`src/rtl/grid_pkg.sv`:
```
// Shared definitions for the grid cursor block: width helper and control FSM states.
package grid_pkg;

  // Width of a field that must hold values 0..n-1; never narrower than one bit.
  function automatic int width_of(input int n);
    return (n <= 2) ? 1 : $clog2(n);
  endfunction

  // Control FSM: one-cycle ACCEPT/REJECT pulses, DONE while the whole grid is visited.
  typedef enum logic [1:0] {
    ST_IDLE   = 2'd0,
    ST_ACCEPT = 2'd1,
    ST_REJECT = 2'd2,
    ST_DONE   = 2'd3
  } ctrl_state_t;

endpackage

```
`src/rtl/grid_onehot_dec.sv`:
```
// Parametrised 1-to-N demux: drives exactly one bit of sel for idx < N, none otherwise.
module grid_onehot_dec #(
  parameter int N = 36,
  parameter int W = 6
) (
  input  logic [W-1:0] idx,
  output logic [N-1:0] sel
);

  // Compare idx against every output position.
  always_comb begin
    // NOTE: every variable written in a combinational block gets a default first,
    // otherwise a path that skips the assignment infers a latch.
    sel = '0;
    for (int i = 0; i < N; i++) begin
      if (idx == W'(i)) sel[i] = 1'b1;
    end
  end

endmodule

```
`src/rtl/grid_cursor_selector.sv`:
```
// Registered cursor over a ROWS x COLS grid with a visited-cell map and
// accept/reject pulses for player confirmations.
module grid_cursor_selector
  import grid_pkg::*;
#(
  parameter int ROWS     = 6,
  parameter int COLS     = 6,
  parameter bit WRAP     = 1'b1,
  parameter int HOME_ROW = 0,
  parameter int HOME_COL = 0,
  localparam int ROW_W   = width_of(ROWS),
  localparam int COL_W   = width_of(COLS),
  localparam int N_CELLS = ROWS * COLS,
  localparam int IDX_W   = width_of(N_CELLS)
) (
  input  logic               clk,
  input  logic               rst_n,
  input  logic               mv_up,
  input  logic               mv_dn,
  input  logic               mv_lf,
  input  logic               mv_rt,
  input  logic               home,
  input  logic               confirm,
  input  logic               clear_map,
  output logic [ROW_W-1:0]   row,
  output logic [COL_W-1:0]   col,
  output logic [IDX_W-1:0]   idx,
  output logic [N_CELLS-1:0] cell_sel,
  output logic               sel_valid,
  output logic [IDX_W-1:0]   sel_idx,
  output logic               sel_reject,
  output logic               all_visited
);

  localparam logic [ROW_W-1:0] ROW_LAST = ROW_W'(ROWS - 1);
  localparam logic [COL_W-1:0] COL_LAST = COL_W'(COLS - 1);
  localparam logic [ROW_W-1:0] ROW_HOME = ROW_W'(HOME_ROW);
  localparam logic [COL_W-1:0] COL_HOME = COL_W'(HOME_COL);

  logic [ROW_W-1:0]   row_next;
  logic [COL_W-1:0]   col_next;
  logic [N_CELLS-1:0] visited;
  logic               cell_seen;
  logic               accept_now;
  logic               reject_now;
  ctrl_state_t        state;
  ctrl_state_t        state_next;

  // Vertical step: home wins, opposite pulses cancel, edges wrap or clamp.
  always_comb begin
    row_next = row;
    if (home) begin
      row_next = ROW_HOME;
    end else if (mv_up && !mv_dn) begin
      if (row == '0) row_next = WRAP ? ROW_LAST : row;
      else           row_next = row - ROW_W'(1);
    end else if (mv_dn && !mv_up) begin
      if (row == ROW_LAST) row_next = WRAP ? '0 : row;
      else                 row_next = row + ROW_W'(1);
    end
  end

  // Horizontal step: same rules as the vertical axis, evaluated independently.
  always_comb begin
    col_next = col;
    if (home) begin
      col_next = COL_HOME;
    end else if (mv_lf && !mv_rt) begin
      if (col == '0) col_next = WRAP ? COL_LAST : col;
      else           col_next = col - COL_W'(1);
    end else if (mv_rt && !mv_lf) begin
      if (col == COL_LAST) col_next = WRAP ? '0 : col;
      else                 col_next = col + COL_W'(1);
    end
  end

  // Cursor register.
  always_ff @(posedge clk or negedge rst_n) begin
    if (!rst_n) begin
      row <= ROW_HOME;
      col <= COL_HOME;
    end else begin
      // NOTE: clocked state uses non-blocking assignments so every flop samples
      // the pre-edge values of the others, independent of statement order.
      row <= row_next;
      col <= col_next;
    end
  end

  // Linear index at full IDX_W width; row/col never exceed their last value,
  // so idx stays below ROWS*COLS.
  assign idx = (IDX_W'(row) * IDX_W'(COLS)) + IDX_W'(col);

  grid_onehot_dec #(
    .N (N_CELLS),
    .W (IDX_W)
  ) u_dec (
    .idx (idx),
    .sel (cell_sel)
  );

  // Confirm decisions use the pre-move cursor of the same cycle; clear_map and
  // a full map both suppress them.
  assign cell_seen  = |(visited & cell_sel);
  assign accept_now = confirm && !clear_map && !all_visited && !cell_seen;
  assign reject_now = confirm && !clear_map && !all_visited &&  cell_seen;

  // Visited map, full-map flag and captured selection index.
  always_ff @(posedge clk or negedge rst_n) begin
    if (!rst_n) begin
      // NOTE: the map is a plain flop vector, so it is reset here; a reset
      // mid-game must forget every visited cell at once.
      visited     <= '0;
      all_visited <= 1'b0;
      sel_idx     <= '0;
    end else if (clear_map) begin
      visited     <= '0;
      all_visited <= 1'b0;
    end else if (accept_now) begin
      visited     <= visited | cell_sel;
      all_visited <= &(visited | cell_sel);
      sel_idx     <= idx;
    end
  end

  // Control FSM state register.
  always_ff @(posedge clk or negedge rst_n) begin
    if (!rst_n) state <= ST_IDLE;
    else        state <= state_next;
  end

  // Control FSM next state.
  always_comb begin
    state_next = state;
    unique case (state)
      ST_IDLE, ST_ACCEPT, ST_REJECT: begin
        if (clear_map)       state_next = ST_IDLE;
        else if (all_visited) state_next = ST_DONE;
        else if (accept_now) state_next = ST_ACCEPT;
        else if (reject_now) state_next = ST_REJECT;
        else                 state_next = ST_IDLE;
      end
      ST_DONE: begin
        if (clear_map) state_next = ST_IDLE;
      end
    endcase
  end

  // Control FSM outputs: one-cycle pulses straight from the state.
  always_comb begin
    sel_valid  = 1'b0;
    sel_reject = 1'b0;
    unique case (state)
      ST_ACCEPT: sel_valid  = 1'b1;
      ST_REJECT: sel_reject = 1'b1;
      ST_IDLE, ST_DONE: ;
    endcase
  end

endmodule
```
`config.mk`:
```
export PLATFORM = asap7
export DESIGN_NAME = grid_cursor_selector
export DESIGN_NICKNAME = d
export VERILOG_FILES = /design/src/rtl/grid_pkg.sv /design/src/rtl/grid_onehot_dec.sv /design/src/rtl/grid_cursor_selector.sv
export SDC_FILE = /design/constraint.sdc
export NUM_CORES = 1
export LEC_CHECK = 0
export ABC_AREA = 1
export BUFFER_PORTS_ARGS = -buffer_cell BUFx2_ASAP7_75t_R
export CAP_MARGIN = 20
export CORE_ASPECT_RATIO = 0.6
export CORE_UTILIZATION = 28
export CORNER = BC
export CTS_CLUSTER_SIZE = 8
export DETAILED_ROUTE_END_ITERATION = 10
export PLACE_DENSITY_LB_ADDON = 0.25
export SYNTH_ARGS = -nofsm -noshare
export SYNTH_HDL_FRONTEND = slang
export SYNTH_SLANG_ARGS = --single-unit
export TNS_END_PERCENT = 1
```
`constraint.sdc`:
```
# times in ps, capacitances in fF
create_clock -name clk -period 759 [get_ports clk]
set_input_delay 113.85 -clock clk [delete_from_list [all_inputs] [get_ports clk]]
set_output_delay 113.85 -clock clk [all_outputs]
set_load 5 [all_outputs]
```
# --- Word level (Yosys, flattened, before mapping) ---
# Index checks and enable logic that the tools add are counted.
# W data, S select, Z words.
word_totals:
  elab_cells: 140
  reg_bits: 51
  output_inout_bits: 57
  input_bits: 9
classes:
  bitwise: 3
  n_mux: 58
  n_reduce_logical: 26
  addsub: 5
  n_eq_ne: 41
  mul: 1
op_table:
  columns: ["cell", "count"]
  rows:
  - ["$eq A6 B5 Y1 const B", 16]
  - ["$mux W36", 2]
  - ["$eq A6 B4 Y1 const B", 8]
  - ["$mux W1", 40]
  - ["$and A36 B36 Y36", 1]
  - ["$or A36 B36 Y36", 1]
  - ["$reduce_and A36 Y1", 1]
  - ["$reduce_or A36 Y1", 1]
  - ["$mux W3", 10]
  - ["$eq A6 B3 Y1 const B", 4]
  - ["$eq A6 B6 Y1 const B", 4]
  - ["$eq A6 B2 Y1 const B", 2]
  - ["$mux W2", 5]
  - ["$logic_and A1 B1 Y1", 8]
  - ["$logic_not A1 Y1", 7]
  - ["$add A3 B1 Y3 const B", 2]
  - ["$add A6 B3 Y6", 1]
  - ["$eq A3 B3 Y1 const B", 2]
  - ["$eq A6 B1 Y1 const B", 1]
  - ["$logic_not A3 Y1", 2]
  - ["$logic_not A6 Y1", 1]
  - ["$reduce_bool A3 Y1", 2]
  - ["$sub A3 B1 Y3 const B", 2]
  - ["$mul A3 B2 Y5 const B", 1]
  - ["other kinds (9)", 10]

# --- Logic depth before layout (Yosys ltp) ---
# Gate-level depths: netlist of the first run.
logic_depth:
  word_depth: 12
  ltp_mapped: 22
  ltp_nobuf: 18

# --- Hierarchy ---
# A second synthesis of the first run with hierarchy kept.
hier_totals:
  cells_unflattened: 452
  hier_area_um2: 58.655
by_module_without_submodules:
  columns: ["mod", "cells_each", "instances", "seq_area_each_um2", "area_per_inst_um2"]
  rows:
  - ["grid_cursor_selector", 380, 1, 19.333, 49.062]
  - ["grid_onehot_dec", 72, 1, 0.000, 9.594]

# --- Worst setup path after synthesis of the first run ---
# OpenSTA, ideal clock, no wires.
synth_timing:
  kind: "register to register"
  from: "register row[1]"
  to: "register sel_idx[2]"
  path_slack_ps: 265.4
  path_stages_with_launch: 20
  n_path_buf: 4
  period_less_slack_ps: 493.6
  arrival_time_ps: 478.6
  setup_ps: 15.0
  required_time_ps: 744.0
  cell_sequence: "DFFASRHQNx1 BUFx3 INVx1 NAND2x1 NAND2x1 FAx1 BUFx2 INVx1 AOI21x1 AND3x1 BUFx2 NAND2x1 NAND2x1 NOR2x1 NAND2x1 NOR3x2 NAND2x2 BUFx6f NAND2x2 NAND2x2"
synth_via:
  elab_chain_cells: 9
  word_cells_on_any_way: 79
  cone_classes: "1 x add/sub; 1 x mul; 35 x eq/ne; 36 x mux; 1 x bitwise; 5 x reduce/logical"
synth_rtl:
  columns: ["item", "line_no", "text"]
  rows:
  - ["start, declared", "grid_cursor_selector.sv:25", "output logic [ROW_W-1:0] row,"]
  - ["start signal, assigned", "grid_cursor_selector.sv:85", "row <= row_next;"]
  - ["$mul A3 B2 Y5", "grid_cursor_selector.sv:92", "assign idx = (IDX_W'(row) * IDX_W'(COLS)) + IDX_W'(col);"]
  - ["$add A6 B3 Y6", "grid_cursor_selector.sv:92", null]
  - ["via idx[2]", "grid_cursor_selector.sv:27", "output logic [IDX_W-1:0] idx,"]
  - ["$eq A6 B5 Y1", "grid_onehot_dec.sv:16", "if (idx == W'(i)) sel[i] = 1'b1;"]
  - ["$mux W1", "grid_onehot_dec.sv:16", null]
  - ["via cell_sel[20]", "grid_cursor_selector.sv:28", "output logic [N_CELLS-1:0] cell_sel,"]
  - ["$and A36 B36 Y36", "grid_cursor_selector.sv:104", "assign cell_seen = |(visited & cell_sel);"]
  - ["$reduce_or A36 Y1", "grid_cursor_selector.sv:104", null]
  - ["$logic_not A1 Y1", "grid_cursor_selector.sv:105", "assign accept_now = confirm && !clear_map && !all_visited && !cell_seen;"]
  - ["$logic_and A1 B1 Y1", "grid_cursor_selector.sv:105", null]
  - ["$reduce_and A2 Y1 (no source line)", null, null]
  - ["end signal, assigned", "grid_cursor_selector.sv:122", "sel_idx <= idx;"]
  - ["end, declared", "grid_cursor_selector.sv:30", "output logic [IDX_W-1:0] sel_idx,"]
# The timed path passes the listed nets, and every way through them passes these cells.
# A chain may end at the register's enable or synchronous reset.

# --- Final worst setup path of the first run ---
layout_timing:
  from: "register row[0]"
  to: "register sel_idx[2]"
layout_via:
  elab_chain_cells: 9
  word_cells_on_any_way: 79
  cone_classes: "1 x add/sub; 1 x mul; 35 x eq/ne; 36 x mux; 1 x bitwise; 5 x reduce/logical"
layout_rtl:
  columns: ["item", "line_no"]
  rows:
  - ["$mul A3 B2 Y5 (*)", "grid_cursor_selector.sv:92"]
  - ["$add A6 B3 Y6 (*)", "grid_cursor_selector.sv:92"]
  - ["$eq A6 B1 Y1 (tied with other cells)", "grid_onehot_dec.sv:16"]
  - ["$mux W1", "grid_onehot_dec.sv:16"]
  - ["$and A36 B36 Y36", "grid_cursor_selector.sv:104"]
  - ["$reduce_or A36 Y1", "grid_cursor_selector.sv:104"]
  - ["$logic_not A1 Y1", "grid_cursor_selector.sv:105"]
  - ["$logic_and A1 B1 Y1", "grid_cursor_selector.sv:105"]
  - ["$reduce_and A2 Y1 (no source line)", null]
# Mark *: on every way between the ends. The rest lies on a longest branch, timed or not.

==> summary.txt, run 1 <==
Logic synthesis
  – Sequential area share after synthesis: 31.1%
  – Synthesized instance count: ~500
  – Main combinational cell family by area after synthesis: simple AND/OR/NAND/NOR gates
  – Adder-cell share of the synthesized area: less than 1%
  – Compound-cell area share of the yosys netlist: 19.0%
  – Cell variety after synth: 29
  – Simple-gate share of the synthesized area: 39.9%
  – Yosys warns: 1
  – XOR/XNOR Fraction of Synth Area: 1.05%
  – Synthesized area per cell: 0.124 um^2
  – Synth Cell Area: between 60 and 70 um^2
  – Number of synthesized register bits: 51

Setup path
  – Startpoint types: register
  – RR Startpoint: row[0]$_DFFE_PN0P_
  – Crit path largest cell delay: 129 ps
  – Worst EP arrival: 649 ps
  – Critical Path End Type: register
  – R2R Setup Slk: about 140 ps
  – Worst path slowest cell: FAx1
  – R2r endpoint: sel_idx[2]$_DFFE_PN0P_
  – Crit path max fanout: 43
  – Critical-path cell list: INVx3 > NAND2x1 > NAND2x1 > FAx1 > INVx1 > AOI21x1 > NAND2x2 > NOR2x2 > NAND2x1 > NAND2x1 > NOR2x1 > NAND3x1 > NOR3x2 > NAND2x2 > NAND2x2 > NAND2x2
  – Worst Reg-to-Reg Cells: 16
  – Critical path class: reg -> reg
  – Worst Path Required: 793 ps

Placed design
  – Gpl congestion: 0.599
  – Port bufs: 65
  – Placed cells: 674
  – Hpwl dp: 1220 um
  – Cell Area, Placed: 69.3 um^2
  – DP Worst Slack: 147 ps

Die
  – Die area: 288 um^2
  – Die Y: 13.5 um
  – Initial Utilization: about 29%
  – Die X: 21.2 um
  – IO Count: 66
  – Core Footprint: 217 um^2
  – Cell row count: 42

Global routing
  – First-pass GRT wire length: 2340 um
  – Largest net degree at the start of global routing: 52
  – GRT Util Overall: 6.51%
  – Number of global-route vias before repair: 4,155
  – Grt total ovfl: 0

Clock network
  – Post-CTS setup buffer count: 0
  – Num CTS Buffers: 5
  – CTS Hold Buffers Added: 0
  – Clock-pin slew of the registers on the worst-case setup and hold paths: 24 ps
  – CTS sink count: 51
  – Worst-Skew Late Latency: between 40 and 50 ps
  – CTS tree: built
  – Post-CTS sizing: 0
  – Clock root buffer: BUFx4
  – Max H-tree Level: 2
  – Deepest clock path buffer count: 2

Routing
  – Total routed wirelength: approximately 1500 um
  – Initial DRC count: between 100 and 150
  – Wirelength per Cell: around 2.3 um
  – Total number of vias: 4,593
  – DRT Pass-1 Iters: 3
  – Routed M3 length: 605 um
  – Wl on M2: approximately 740 um
  – M4 WL post-DR: 162 um
  – Detail Route Antenna Nets: 0
  – Vias per cell: 6.73
  – Drt drc: 0

STA
  – Setup_tns: 0 ps
  – Tmin final: 615 ps
  – Clk_skew: 4.00 ps
  – RSZ-0062 raised after global routing: false
  – Slew margin rel.: 33.4%
  – Fmax: 1630 MHz
  – Worst hold slack: between 30 and 40 ps
  – Period Utilization, post-route: about 80%
  – PnR worst setup slack: 144 ps
  – Final hold vios: 0
  – Least-Margin Pin Slew: about 210 ps
  – Final Max Tran Viols: 0
  – Final setup violation count: 0

Layout
  – Fin util: roughly a third
  – Layout Cells excl Fill: a little under 700
  – Final net count: a little over 600
  – Layout area overhead: 13.1%
  – Fraction of layout cells with a size suffix above 1: a little under a fifth
  – Final Cell Area: a little over 70 um^2
  – Ant diodes: 0

Power and ir drop
  – Power per cell area: 4590 mW/mm^2
  – Total power: 323 uW
  – LEAKAGE: 34.4 nW
  – Maximum vdd drop: 1.13 mV

Min path
  – Hold Path End: visited[21]$_DFFE_PN0P_
  – Worst Min Path Start: visited[21]$_DFFE_PN0P_
  – Worst Hold Class: reg -> reg
  – Hold path cells: 1

Run
  – Maxcap violations: 0

Status
  – Status: finished, final reports clean
-- Yosys cell counts (all sizes together) --
cell type	n	area share, %
AND2	6	0.84
AND3	15	2.1
AND4	6	0.98
AO21	22	3.1
AO22	1	0.21
AO32	4	0.75
AOI21	44	8.2
BUF	27	3.8
DFFASRHQN	51	31
FA	1	0.33
INV	67	4.8
NAND2	101	15
NAND3	18	4.6
NOR2	82	12
NOR3	15	4.1
OA21	3	0.49
OA211	1	0.19
OAI21	32	6.0
TIEHI	1	0.070
XNOR2	1	0.28
XOR2	3	0.77
-- kinds of logic after synthesis --
| kind of cell | count (synthesis) |
|---|---|
| and+or+nand+nor | 243 |
| AOI/OAI and AO/OA | 107 |
| buffers and inverters | 94 |
| DFF | 51 |
| xor gates and xnor gates | 4 |
| adders and majority gates | 1 |
| other | 1 |
-- placed cells by master, fill, tap and decap left out, drive strengths merged, types with 18 or more instances in the layout --
cell,netlist,routed
NAND3,18,18
NOR2,82,82
DFFASRHQN,51,51
TIEHI,1,51
INV,67,68
AOI21,44,44
OAI21,32,32
BUF,27,73
NAND2,101,101
AO21,22,22
-- worst max-delay path, delay by kind of cell, from the launching register on --
kind	cells	cell delay (ps)
and+or+nand+nor	12	267
buffers and inverters	2	67
AOI/OAI and AO/OA	1	46
DFF	1	77
adders and majority gates	1	129
-- flip-flops by register name, summed over array words and instances (netlist names) --
| signal | flops |
|---|---|
| col | 3 |
| visited | 36 |
| row | 3 |
| all_visited | 1 |
| sel_idx | 6 |
| state | 2 |
-- worst max-delay path by stage --
stage	slack [ps]	start	to	depth (start not counted)
after floorplan	265	row[1]$_DFFE_PN0P_	sel_idx[2]$_DFFE_PN0P_	19
after global placement	159	row[0]$_DFFE_PN0P_	sel_idx[2]$_DFFE_PN0P_	15
after detailed placement	147	row[0]$_DFFE_PN0P_	sel_idx[2]$_DFFE_PN0P_	16
after CTS	144	row[0]$_DFFE_PN0P_	sel_idx[0]$_DFFE_PN0P_	16
after global routing	117	row[0]$_DFFE_PN0P_	sel_idx[3]$_DFFE_PN0P_	16
final	144	row[0]$_DFFE_PN0P_	sel_idx[2]$_DFFE_PN0P_	16
-- per-layer routing --
layer  track usage (%)  vias to the layer above  share of wire, %
M3                10.6                      274                39
M2                18.0                     2550                48
M6                   0                        0                 0
M1                   -                     1721                 -
M4                2.52                       48                10
M7                   0                        -                 0
M5               0.844                        0               2.1
-- cell type report --
| class | instances | area [um^2] |
|---|---|---|
| Fill cell | 1049 | 147 |
| Multi-Input combinational cell | 355 | 37.5 |
| Sequential cell | 51 | 19.3 |
| Timing Repair Buffer | 66 | 4.83 |
| Inverter | 67 | 3.02 |
| Tap cell | 84 | 2.45 |
| Tie cell | 51 | 2.23 |
| Clock buffer | 7 | 0.977 |
| Clock inverter | 1 | 0.102 |
-- power by group --
part | switching, mW | total [mW] | internal, mW
clock network | 0.0367 | 0.0716 | 0.0349
logic | 0.131 | 0.176 | 0.0450
registers | 0.00714 | 0.0753 | 0.0682
Power figures use the tool's default switching activity.
==> inputs of run 2 (changes only) <==
--- a/config.mk
+++ b/config.mk
@@ -5,7 +5,7 @@
 export SDC_FILE = /design/constraint.sdc
 export NUM_CORES = 1
 export LEC_CHECK = 0
-export ABC_AREA = 1
+export ABC_AREA = 0
 export BUFFER_PORTS_ARGS = -buffer_cell BUFx2_ASAP7_75t_R
 export CAP_MARGIN = 20
 export CORE_ASPECT_RATIO = 0.6
==> constraint.sdc (replaced) <==
# times in ps, capacitances in fF
create_clock -name clk -period 550 [get_ports clk]
set_input_delay 82.5 -clock clk [delete_from_list [all_inputs] [get_ports clk]]
set_output_delay 82.5 -clock clk [all_outputs]
set_load 5 [all_outputs]
==> run 2 against run 1 <==
Sequential share of layout area rose by 2.9 points. Area after synthesis down 10%. Cell count shrank 9.4%. Cell area shrank 9.7%. Sequential cell count is the same. Highest routed layer is now M6.
==> summary.txt, run 2 <==
STA
  – Final setup violation count: 0 (unchanged)
  – Least-Margin Pin Slew: 202 ps (was 213 ps)
  – Fmax: 2050 MHz (was 1630 MHz)
  – Slew margin rel.: 36.8% (was 33.4%)
  – Final Max Tran Viols: 0 (unchanged)
  – Period Utilization, post-route: 88.6% (was 81.0%)
  – RSZ-0062 raised after global routing: false (unchanged)
  – Worst hold slack: 40.2 ps (was 39.6 ps)
  – Setup_tns: 0 ps (unchanged)
  – Tmin final: 487 ps (was 615 ps)
  – Clk_skew: 4.76 ps (was 4.00 ps)
  – Final hold vios: 0 (unchanged)

Global routing
  – Number of global-route vias before repair: 3,951 (was 4,155)
  – Largest net degree at the start of global routing: 52 (unchanged)
  – First-pass GRT wire length: 2330 um (was 2340 um)
  – GRT Util Overall: 7.22% (was 6.51%)
  – Grt total ovfl: 0 (unchanged)

Power and ir drop
  – Maximum vdd drop: 1.42 mV (was 1.13 mV)
  – LEAKAGE: 32.8 nW (was 34.4 nW)
  – Power per cell area: 6050 mW/mm^2 (was 4590 mW/mm^2)

Clock network
  – CTS tree: built (unchanged)
  – Post-CTS setup buffer count: 0 (unchanged)
  – Clock-pin slew of the registers on the worst-case setup and hold paths: 22 ps (was 24 ps)
  – CTS Hold Buffers Added: 0 (unchanged)
  – Post-CTS sizing: 0 (unchanged)
  – Num CTS Buffers: 5 (unchanged)
  – Worst-Skew Late Latency: 47 ps (was 46 ps)
  – Deepest clock path buffer count: 2 (unchanged)
  – CTS sink count: 51 (unchanged)
  – Max H-tree Level: 2 (unchanged)
  – Clock root buffer: BUFx4 (unchanged)

Logic synthesis
  – Synthesized instance count: 444 (was 501)
  – Post-synth ARST share: 100% (unchanged)
  – Most common cell in the synthesized netlist: OR3x1 (was NAND2x1)
  – Cell variety after synth: 35 (was 29)
  – Main combinational cell family by area after synthesis: simple AND/OR/NAND/NOR gates (unchanged)
  – Commonest cells post-synth: OR3x1 (54), INVx1 (53), DFFASRHQNx1 (51) (was NAND2x1 (91), NOR2x1 (76), INVx1 (63))
  – Adder-cell share of the synthesized area: 0.601% (was 0.328%)
  – Simple-gate share of the synthesized area: 28.0% (was 39.9%)
  – Synth top area cells: DFFASRHQNx1 (35%), OR3x1 (8.5%), AOI21x1 (8.4%), OR4x1 (6.9%), OA21x2 (4.8%) (was DFFASRHQNx1 (31%), NAND2x1 (13%), NOR2x1 (11%), AOI21x1 (8.2%), OAI21x1 (6.0%))
  – Compound-cell area share of the yosys netlist: 24.5% (was 19.0%)
  – Sequential area share after synthesis: 34.6% (was 31.1%)
  – Synthesized area per cell: 0.126 um^2 (was 0.124 um^2)
  – Synth Cell Area: 55.8 um^2 (was 62.2 um^2)
  – Yosys top cell area share: 34.6% (was 31.1%)
  – Number of synthesized register bits: 51 (unchanged)
  – Yosys warns: 1 (unchanged)
  – Primary FF master, synth: DFFASRHQNx1 (unchanged)
  – Area leader, netlist: DFFASRHQNx1 (unchanged)
  – XOR/XNOR Fraction of Synth Area: 2.30% (was 1.05%)

Setup path
  – Worst Path Required: 582 ps (was 793 ps)
  – Worst EP arrival: 519 ps (was 649 ps)
  – Crit path max fanout: 25 (was 43)
  – Critical Path End Type: register (unchanged)
  – Startpoint types: register (unchanged)
  – Critical path class: reg -> reg (unchanged)

Routing
  – Wirelength per Cell: 2.57 um (was 2.26 um)
  – Vias per cell: 7.74 (was 6.73)
  – M4 WL post-DR: 183 um (was 162 um)
  – Initial DRC count: 119 (was 103)
  – Drt drc: 0 (unchanged)
  – Total routed wirelength: 1590 um (was 1540 um)
  – Routed M3 length: 639 um (was 605 um)
  – Total number of vias: 4,782 (was 4,593)
  – Detail Route Antenna Nets: 0 (unchanged)
  – Wl on M2: 743 um (was 741 um)
  – DRT Pass-1 Iters: 4 (was 3)

Die
  – IO Count: 66 (unchanged)
  – Core Footprint: 197 um^2 (was 217 um^2)
  – Cell row count: 40 (was 42)
  – Die Y: 12.9 um (was 13.5 um)
  – Die X: 20.2 um (was 21.2 um)
  – Die area: 262 um^2 (was 288 um^2)
  – Initial Utilization: 28.4% (was 28.6%)

Placed design
  – Gpl congestion: 0.586 (was 0.599)
  – Port bufs: 65 (unchanged)
  – Hpwl dp: 1170 um (was 1220 um)

Min path
  – Worst Hold Class: reg -> reg (unchanged)

Layout
  – Fraction of layout cells with a size suffix above 1: 29.4% (was 18.1%)
  – Max reg flops: 36 (unchanged)
  – Layout area overhead: 13.9% (was 13.1%)
  – Largest registers: visited (36), sel_idx (6) (unchanged)
  – Commonest non-fill, non-tap cell in the layout: BUFx2 (was NAND2x1)
  – Most frequent cells in the layout: BUFx2 (66), OR3x1 (54), INVx1 (53) (was NAND2x1 (91), NOR2x1 (76), BUFx2 (65))
  – Final net count: 547 (was 607)
  – Register name with the most flops: visited (unchanged)
  – Ant diodes: 0 (unchanged)
  – Fin util: 32.4% (about the same)

Status
  – Status: finished, final reports clean (unchanged)

Run
  – Maxcap violations: 0 (unchanged)
-- run 2: cell count changes after synthesis, sizes merged, moves of 23 or more --
cell,previous run,this run
NOR2,82,28
OAI21,32,5
NAND2,101,13
OA21,3,26
OR4,0,38
OR3,0,54
-- run 2: stage by stage --
stage          setup slack [ps]  instances  total power [mW]  cell area [um^2]
2_1_floorplan              82.6        494             0.279              58.0
3_3_place_gp               80.8        609             0.311              62.6
3_5_place_dp               74.7        610             0.312              62.9
4_1_cts                    72.1        618             0.386              63.6
5_1_grt                    47.2        618             0.397              63.6
6_report                   62.8        618             0.385              63.6
-- run 2: area by class of cell --
type	count	area, um^2
inverter	54	2.41
multi-input combinational	301	31.0
tie	51	2.23
sequential	51	19.3
fill	992	133
timing repair buffer	73	5.61
clock inverter	2	0.146
tap	80	2.33
clock buffer	6	0.583
-- run 2: logic make-up after synthesis --
kind of cell               after synthesis
AOI/OAI and AO/OA                      123
DFF                                     51
xor gates and xnor gates                 8
and+or+nand+nor                        168
buffers and inverters                   91
other                                    1
adders and majority gates                2
-- run 2: worst paths after layout --
check	from	endpoint	slack (ps)	depth (start not counted)
min in group asynchronous	rst_n	sel_idx[2]$_DFFE_PN0P_	60	1
worst max register to register	row[1]$_DFFE_PN0P_	visited[32]$_DFFE_PN0P_	63	12
worst max-delay path	row[1]$_DFFE_PN0P_	visited[32]$_DFFE_PN0P_	63	12
worst min-delay path	visited[19]$_DFFE_PN0P_	visited[19]$_DFFE_PN0P_	40	1
max in group asynchronous	rst_n	visited[9]$_DFFE_PN0P_	438	1
worst min register to register	visited[19]$_DFFE_PN0P_	visited[19]$_DFFE_PN0P_	40	1
-- run 2: power by group --
group          internal [mW]  switching (mW)  total (mW)
Combinational         0.0659           0.137       0.203
Sequential            0.0983         0.00805       0.106
Clock                 0.0264          0.0493      0.0757
-- run 2: worst max-delay path, cell delays in order, from the launching register on --
cell         delay [ps]
DFFASRHQNx1          72
XNOR2x2              34
FAx1                 87
BUFx3                25
NAND2x1              22
OR3x1                47
NOR2x1               19
AO222x2              33
OR5x1                26
OR4x1                28
BUFx3                29
OR4x1                33
AOI21x1               9
-- run 2: per-layer routing --
layer	vias up	GRT usage, %	share of wire (%)
M2	2688	20.4	47
M1	1677	-	-
M6	0	0	0.063
M3	371	11.6	40
M4	44	2.64	12
M7	-	0	0
M5	2	0.951	1.5
==> inputs of run 3 (changes only) <==
--- a/config.mk
+++ b/config.mk
@@ -16,5 +16,7 @@
 export PLACE_DENSITY_LB_ADDON = 0.25
 export SYNTH_ARGS = -nofsm -noshare
 export SYNTH_HDL_FRONTEND = slang
+export SYNTH_HIERARCHICAL = 1
+export SYNTH_MINIMUM_KEEP_SIZE = 0
 export SYNTH_SLANG_ARGS = --single-unit
 export TNS_END_PERCENT = 1
==> run 3 against run 2 <==
Synthesized cell count fell by 16%. First-iteration DRC count fell by 23%. Die area fell by 9.8%. Sequential share of layout area rose by 2.9 points. Highest routed layer is now M5. Via count fell by 13%. Non-clock buffer count fell by 3. Critical path depth rose by 1. Cell area fell by 8.7%. Largest cell class unchanged. Clock skew fell by 1.7 ps.
==> summary.txt, run 3 <==
Power and ir drop
  – P_int: 190 uW (was 191 uW)
  – Power per cell area: 5990 mW/mm^2 (was 6050 mW/mm^2)
  – Switching Fraction: 45.4% (was 50.5%)
  – Logic pwr share: 45.2% (was 52.7%)
  – Sequential power share: 30.6% (was 27.7%)
  – Maximum vdd drop: 1.20 mV (was 1.42 mV)
  – LEAKAGE: 28.5 nW (was 32.8 nW)
  – Clock network power share: 24.2% (was 19.7%)
  – P_sw: 158 uW (was 194 uW)

STA
  – Tmin final: 494 ps (was 487 ps)
  – Least-Margin Pin Slew: 184 ps (was 202 ps)
  – PnR worst setup slack: 55.5 ps (was 62.8 ps)
  – RSZ-0062 raised after global routing: false (unchanged)
  – Final setup violation count: 0 (unchanged)
  – Slew margin rel.: 42.6% (was 36.8%)
  – Final Max Tran Viols: 0 (unchanged)
  – Setup_tns: 0 ps (unchanged)
  – Worst hold slack: 42.2 ps (was 40.2 ps)
  – Fmax: 2020 MHz (was 2050 MHz)
  – Final hold vios: 0 (unchanged)
  – Period Utilization, post-route: 89.9% (was 88.6%)
  – Clk_skew: 3.02 ps (was 4.76 ps)

Die
  – Core Footprint: 171 um^2 (was 197 um^2)
  – Die X: 19.2 um (was 20.2 um)
  – Die Y: 12.3 um (was 12.9 um)
  – IO Count: 66 (unchanged)
  – Die area: 236 um^2 (was 262 um^2)
  – Cell row count: 37 (was 40)
  – Initial Utilization: 29.0% (was 28.4%)

Status
  – Status: finished, final reports clean (unchanged)

Setup path
  – RR Startpoint: row[0]$_DFFE_PN0P_ (was row[1]$_DFFE_PN0P_)
  – R2r endpoint: visited[0]$_DFFE_PN0P_ (was visited[32]$_DFFE_PN0P_)
  – Startpoint types: register (unchanged)
  – R2R Setup Slk: 56 ps (was 63 ps)
  – Setup crit end: visited[0]$_DFFE_PN0P_ (was visited[32]$_DFFE_PN0P_)
  – Crit path largest cell delay: 75 ps (was 87 ps)
  – Crit path max fanout: 42 (was 25)
  – CP most frequent cell: XNOR2x2
  – Worst Path Required: 580 ps (was 582 ps)
  – Critical path class: reg -> reg (unchanged)
  – Critical-path cell list: XNOR2x2 > FAx1 > XNOR2x2 > XNOR2x2 > NOR2x1 > AND3x1 > AND2x2 > INVx1 > OAI22x1 > OR4x2 > OR4x2 > OR2x2 > OAI22x1 (was XNOR2x2 > FAx1 > BUFx3 > NAND2x1 > OR3x1 > NOR2x1 > AO222x2 > OR5x1 > OR4x1 > BUFx3 > OR4x1 > AOI21x1)
  – Worst Reg-to-Reg Cells: 13 (was 12)
  – Worst EP arrival: 525 ps (was 519 ps)
  – Critical Path End Type: register (unchanged)
  – Crit path launch: row[0]$_DFFE_PN0P_ (was row[1]$_DFFE_PN0P_)
  – Worst path slowest cell: OR4x2 (was FAx1)

Routing
  – M4 WL post-DR: 150 um (was 183 um)
  – DRT Pass-1 Iters: 4 (unchanged)
  – Wl on M2: 611 um (was 743 um)
  – Wirelength per Cell: 2.49 um (was 2.57 um)
  – Total routed wirelength: 1380 um (was 1590 um)
  – Routed M3 length: 578 um (was 639 um)
  – Initial DRC count: 92 (was 119)
  – Total number of vias: 4,145 (was 4,782)
  – Detail Route Antenna Nets: 0 (unchanged)
  – Drt drc: 0 (unchanged)
  – Vias per cell: 7.50 (was 7.74)

Layout
  – Final net count: 488 (was 547)
  – # fillers: 870 (was 992)
  – Layout area overhead: 17.1% (was 13.9%)
  – Layout Cells excl Fill: 553 (was 618)
  – Most frequent cells in the layout: INVx1 (67), BUFx2 (67), DFFASRHQNx1 (51), TIEHIx1 (51), OR3x1 (40) (was BUFx2 (66), OR3x1 (54), INVx1 (53))
  – Max reg flops: 36 (unchanged)
  – Fin util: 34.0% (was 32.4%)
  – Largest registers: visited (36), sel_idx (6) (unchanged)
  – Ant diodes: 0 (unchanged)
  – Fraction of layout cells with a size suffix above 1: 31.3% (was 29.4%)
  – Register name with the most flops: visited (unchanged)

Clock network
  – Deepest clock path buffer count: 2 (unchanged)
  – Clock root buffer: BUFx4 (unchanged)
  – CTS tree: built (unchanged)
  – Post-CTS setup buffer count: 0 (unchanged)
  – Post-CTS sizing: 0 (unchanged)
  – CTS Hold Buffers Added: 0 (unchanged)
  – Clock-pin slew of the registers on the worst-case setup and hold paths: 21 ps (was 22 ps)
  – Num CTS Buffers: 5 (unchanged)
  – Worst-Skew Late Latency: 45 ps (was 47 ps)
  – Max H-tree Level: 2 (unchanged)
  – CTS sink count: 51 (unchanged)

Global routing
  – Number of global-route vias before repair: 3,451 (was 3,951)
  – Grt total ovfl: 0 (unchanged)
  – GRT Util Overall: 6.97% (was 7.22%)
  – Largest net degree at the start of global routing: 52 (unchanged)
  – First-pass GRT wire length: 2040 um (was 2330 um)

Logic synthesis
  – Synthesized area per cell: 0.134 um^2 (was 0.126 um^2)
  – Number of synthesized register bits: 51 (unchanged)
  – Cell variety after synth: 37 (was 35)
  – Primary FF master, synth: DFFASRHQNx1 (unchanged)
  – Area leader, netlist: DFFASRHQNx1 (unchanged)
  – Commonest cells post-synth: INVx1 (67), DFFASRHQNx1 (51), OR3x1 (40) (was OR3x1 (54), INVx1 (53), DFFASRHQNx1 (51))
  – Post-synth ARST share: 100% (unchanged)
  – Yosys top cell area share: 39.0% (was 34.6%)
  – Sequential area share after synthesis: 39.0% (was 34.6%)
  – Synthesized instance count: 371 (was 444)
  – Yosys warns: 33 (was 1)
  – Synth top area cells: DFFASRHQNx1 (39%), AOI21x1 (8.0%), OR3x1 (7.1%), INVx1 (5.9%), OAI22x1 (5.6%) (was DFFASRHQNx1 (35%), OR3x1 (8.5%), AOI21x1 (8.4%), OR4x1 (6.9%), OA21x2 (4.8%))
  – Synth Cell Area: 49.6 um^2 (was 55.8 um^2)
  – Most common cell in the synthesized netlist: INVx1 (was OR3x1)

Min path
  – Worst Hold Class: reg -> reg (unchanged)

Placed design
  – Hpwl dp: 1050 um (was 1170 um)
  – Gpl congestion: 0.593 (was 0.586)
  – Port bufs: 65 (unchanged)
  – DP Worst Slack: 7.26 ps (was 74.7 ps)
  – Placed cells: 541 (was 610)

Run
  – Maxcap violations: 0 (unchanged)
## run 3: changes by cell type in the layout (fill, tap and decap cells not counted), sizes merged, moves of 8 or more
| cell | before | now |
|---|---|---|
| AND3 | 6 | 16 |
| AND4 | 0 | 9 |
| NAND2 | 13 | 4 |
| INV | 56 | 69 |
| OR4 | 38 | 13 |
| NOR2 | 28 | 8 |
| OR3 | 54 | 40 |
| AND2 | 12 | 24 |
| OA21 | 26 | 8 |
| AO21 | 25 | 6 |
| AO22 | 3 | 12 |
| OAI22 | 3 | 19 |
| OR2 | 12 | 4 |
## run 3: stage by stage
step | power (mW) | cell area (um^2)
detailed placement | 0.262 | 56.9
global route | 0.360 | 58.1
floorplan | 0.234 | 51.8
global placement | 0.261 | 56.9
CTS | 0.345 | 57.8
finish | 0.348 | 58.1
## run 3: worst min-delay path by stage
stage	from	endpoint	slack (ps)	depth (start not counted)
floorplan	visited[0]$_DFFE_PN0P_	visited[0]$_DFFE_PN0P_	40	1
global placement	visited[1]$_DFFE_PN0P_	visited[1]$_DFFE_PN0P_	41	1
detailed placement	visited[0]$_DFFE_PN0P_	visited[0]$_DFFE_PN0P_	41	1
CTS	visited[1]$_DFFE_PN0P_	visited[1]$_DFFE_PN0P_	42	1
global route	visited[1]$_DFFE_PN0P_	visited[1]$_DFFE_PN0P_	44	1
finish	visited[1]$_DFFE_PN0P_	visited[1]$_DFFE_PN0P_	42	1
## run 3: area by class of cell
type	instances	area [um^2]	share of cell area (%)
Inverter	69	3.05	5.24
Multi-Input combinational cell	230	25.3	43.5
Timing Repair Buffer	70	5.18	8.91
Tap cell	74	2.16	3.71
Sequential cell	51	19.3	33.3
Clock buffer	8	0.889	1.53
Tie cell	51	2.23	3.84
## run 3: critical path: cells and delay by family, from the launching register on
family,cells,cell delay [ps]
adder cells (fa/ha/maj),1,31
buffers and inverters,1,12
AO/OA/AOI/OAI,2,27
XOR/XNOR,3,100
flip-flops,1,67
AND/OR/NAND/NOR,6,220
## run 3: power by group through the flow
stage	Combinational [mW]	Clock [mW]	Sequential, mW
2_1_floorplan	0.127	0	0.107
3_3_place_gp	0.152	0	0.109
3_5_place_dp	0.152	0	0.109
4_1_cts	0.152	0.0859	0.107
5_1_grt	0.163	0.0894	0.107
6_report	0.157	0.0842	0.107
## run 3: per-layer routing
layer	vias to the layer above	track usage (%)	part of all wire, %
M7	-	0	0
M6	0	0	0
M5	0	1.26	2.8
M4	51	2.86	11
M3	318	11.8	42
M2	2333	18.5	44
M1	1443	-	-
## run 3: logic make-up (layout without fill, tap and decap cells)
| group | Yosys count | after routing | synth area share, % |
|---|---|---|---|
| AO/OA/AOI/OAI | 100 | 100 | 24.9 |
| XOR/XNOR | 8 | 8 | 2.59 |
| adder cells (fa/ha/maj) | 2 | 2 | 0.676 |
| buffers and inverters | 89 | 147 | 10.0 |
| flip-flops | 51 | 51 | 39.0 |
| other | 1 | 51 | 0.0881 |
| AND/OR/NAND/NOR | 120 | 120 | 22.7 |
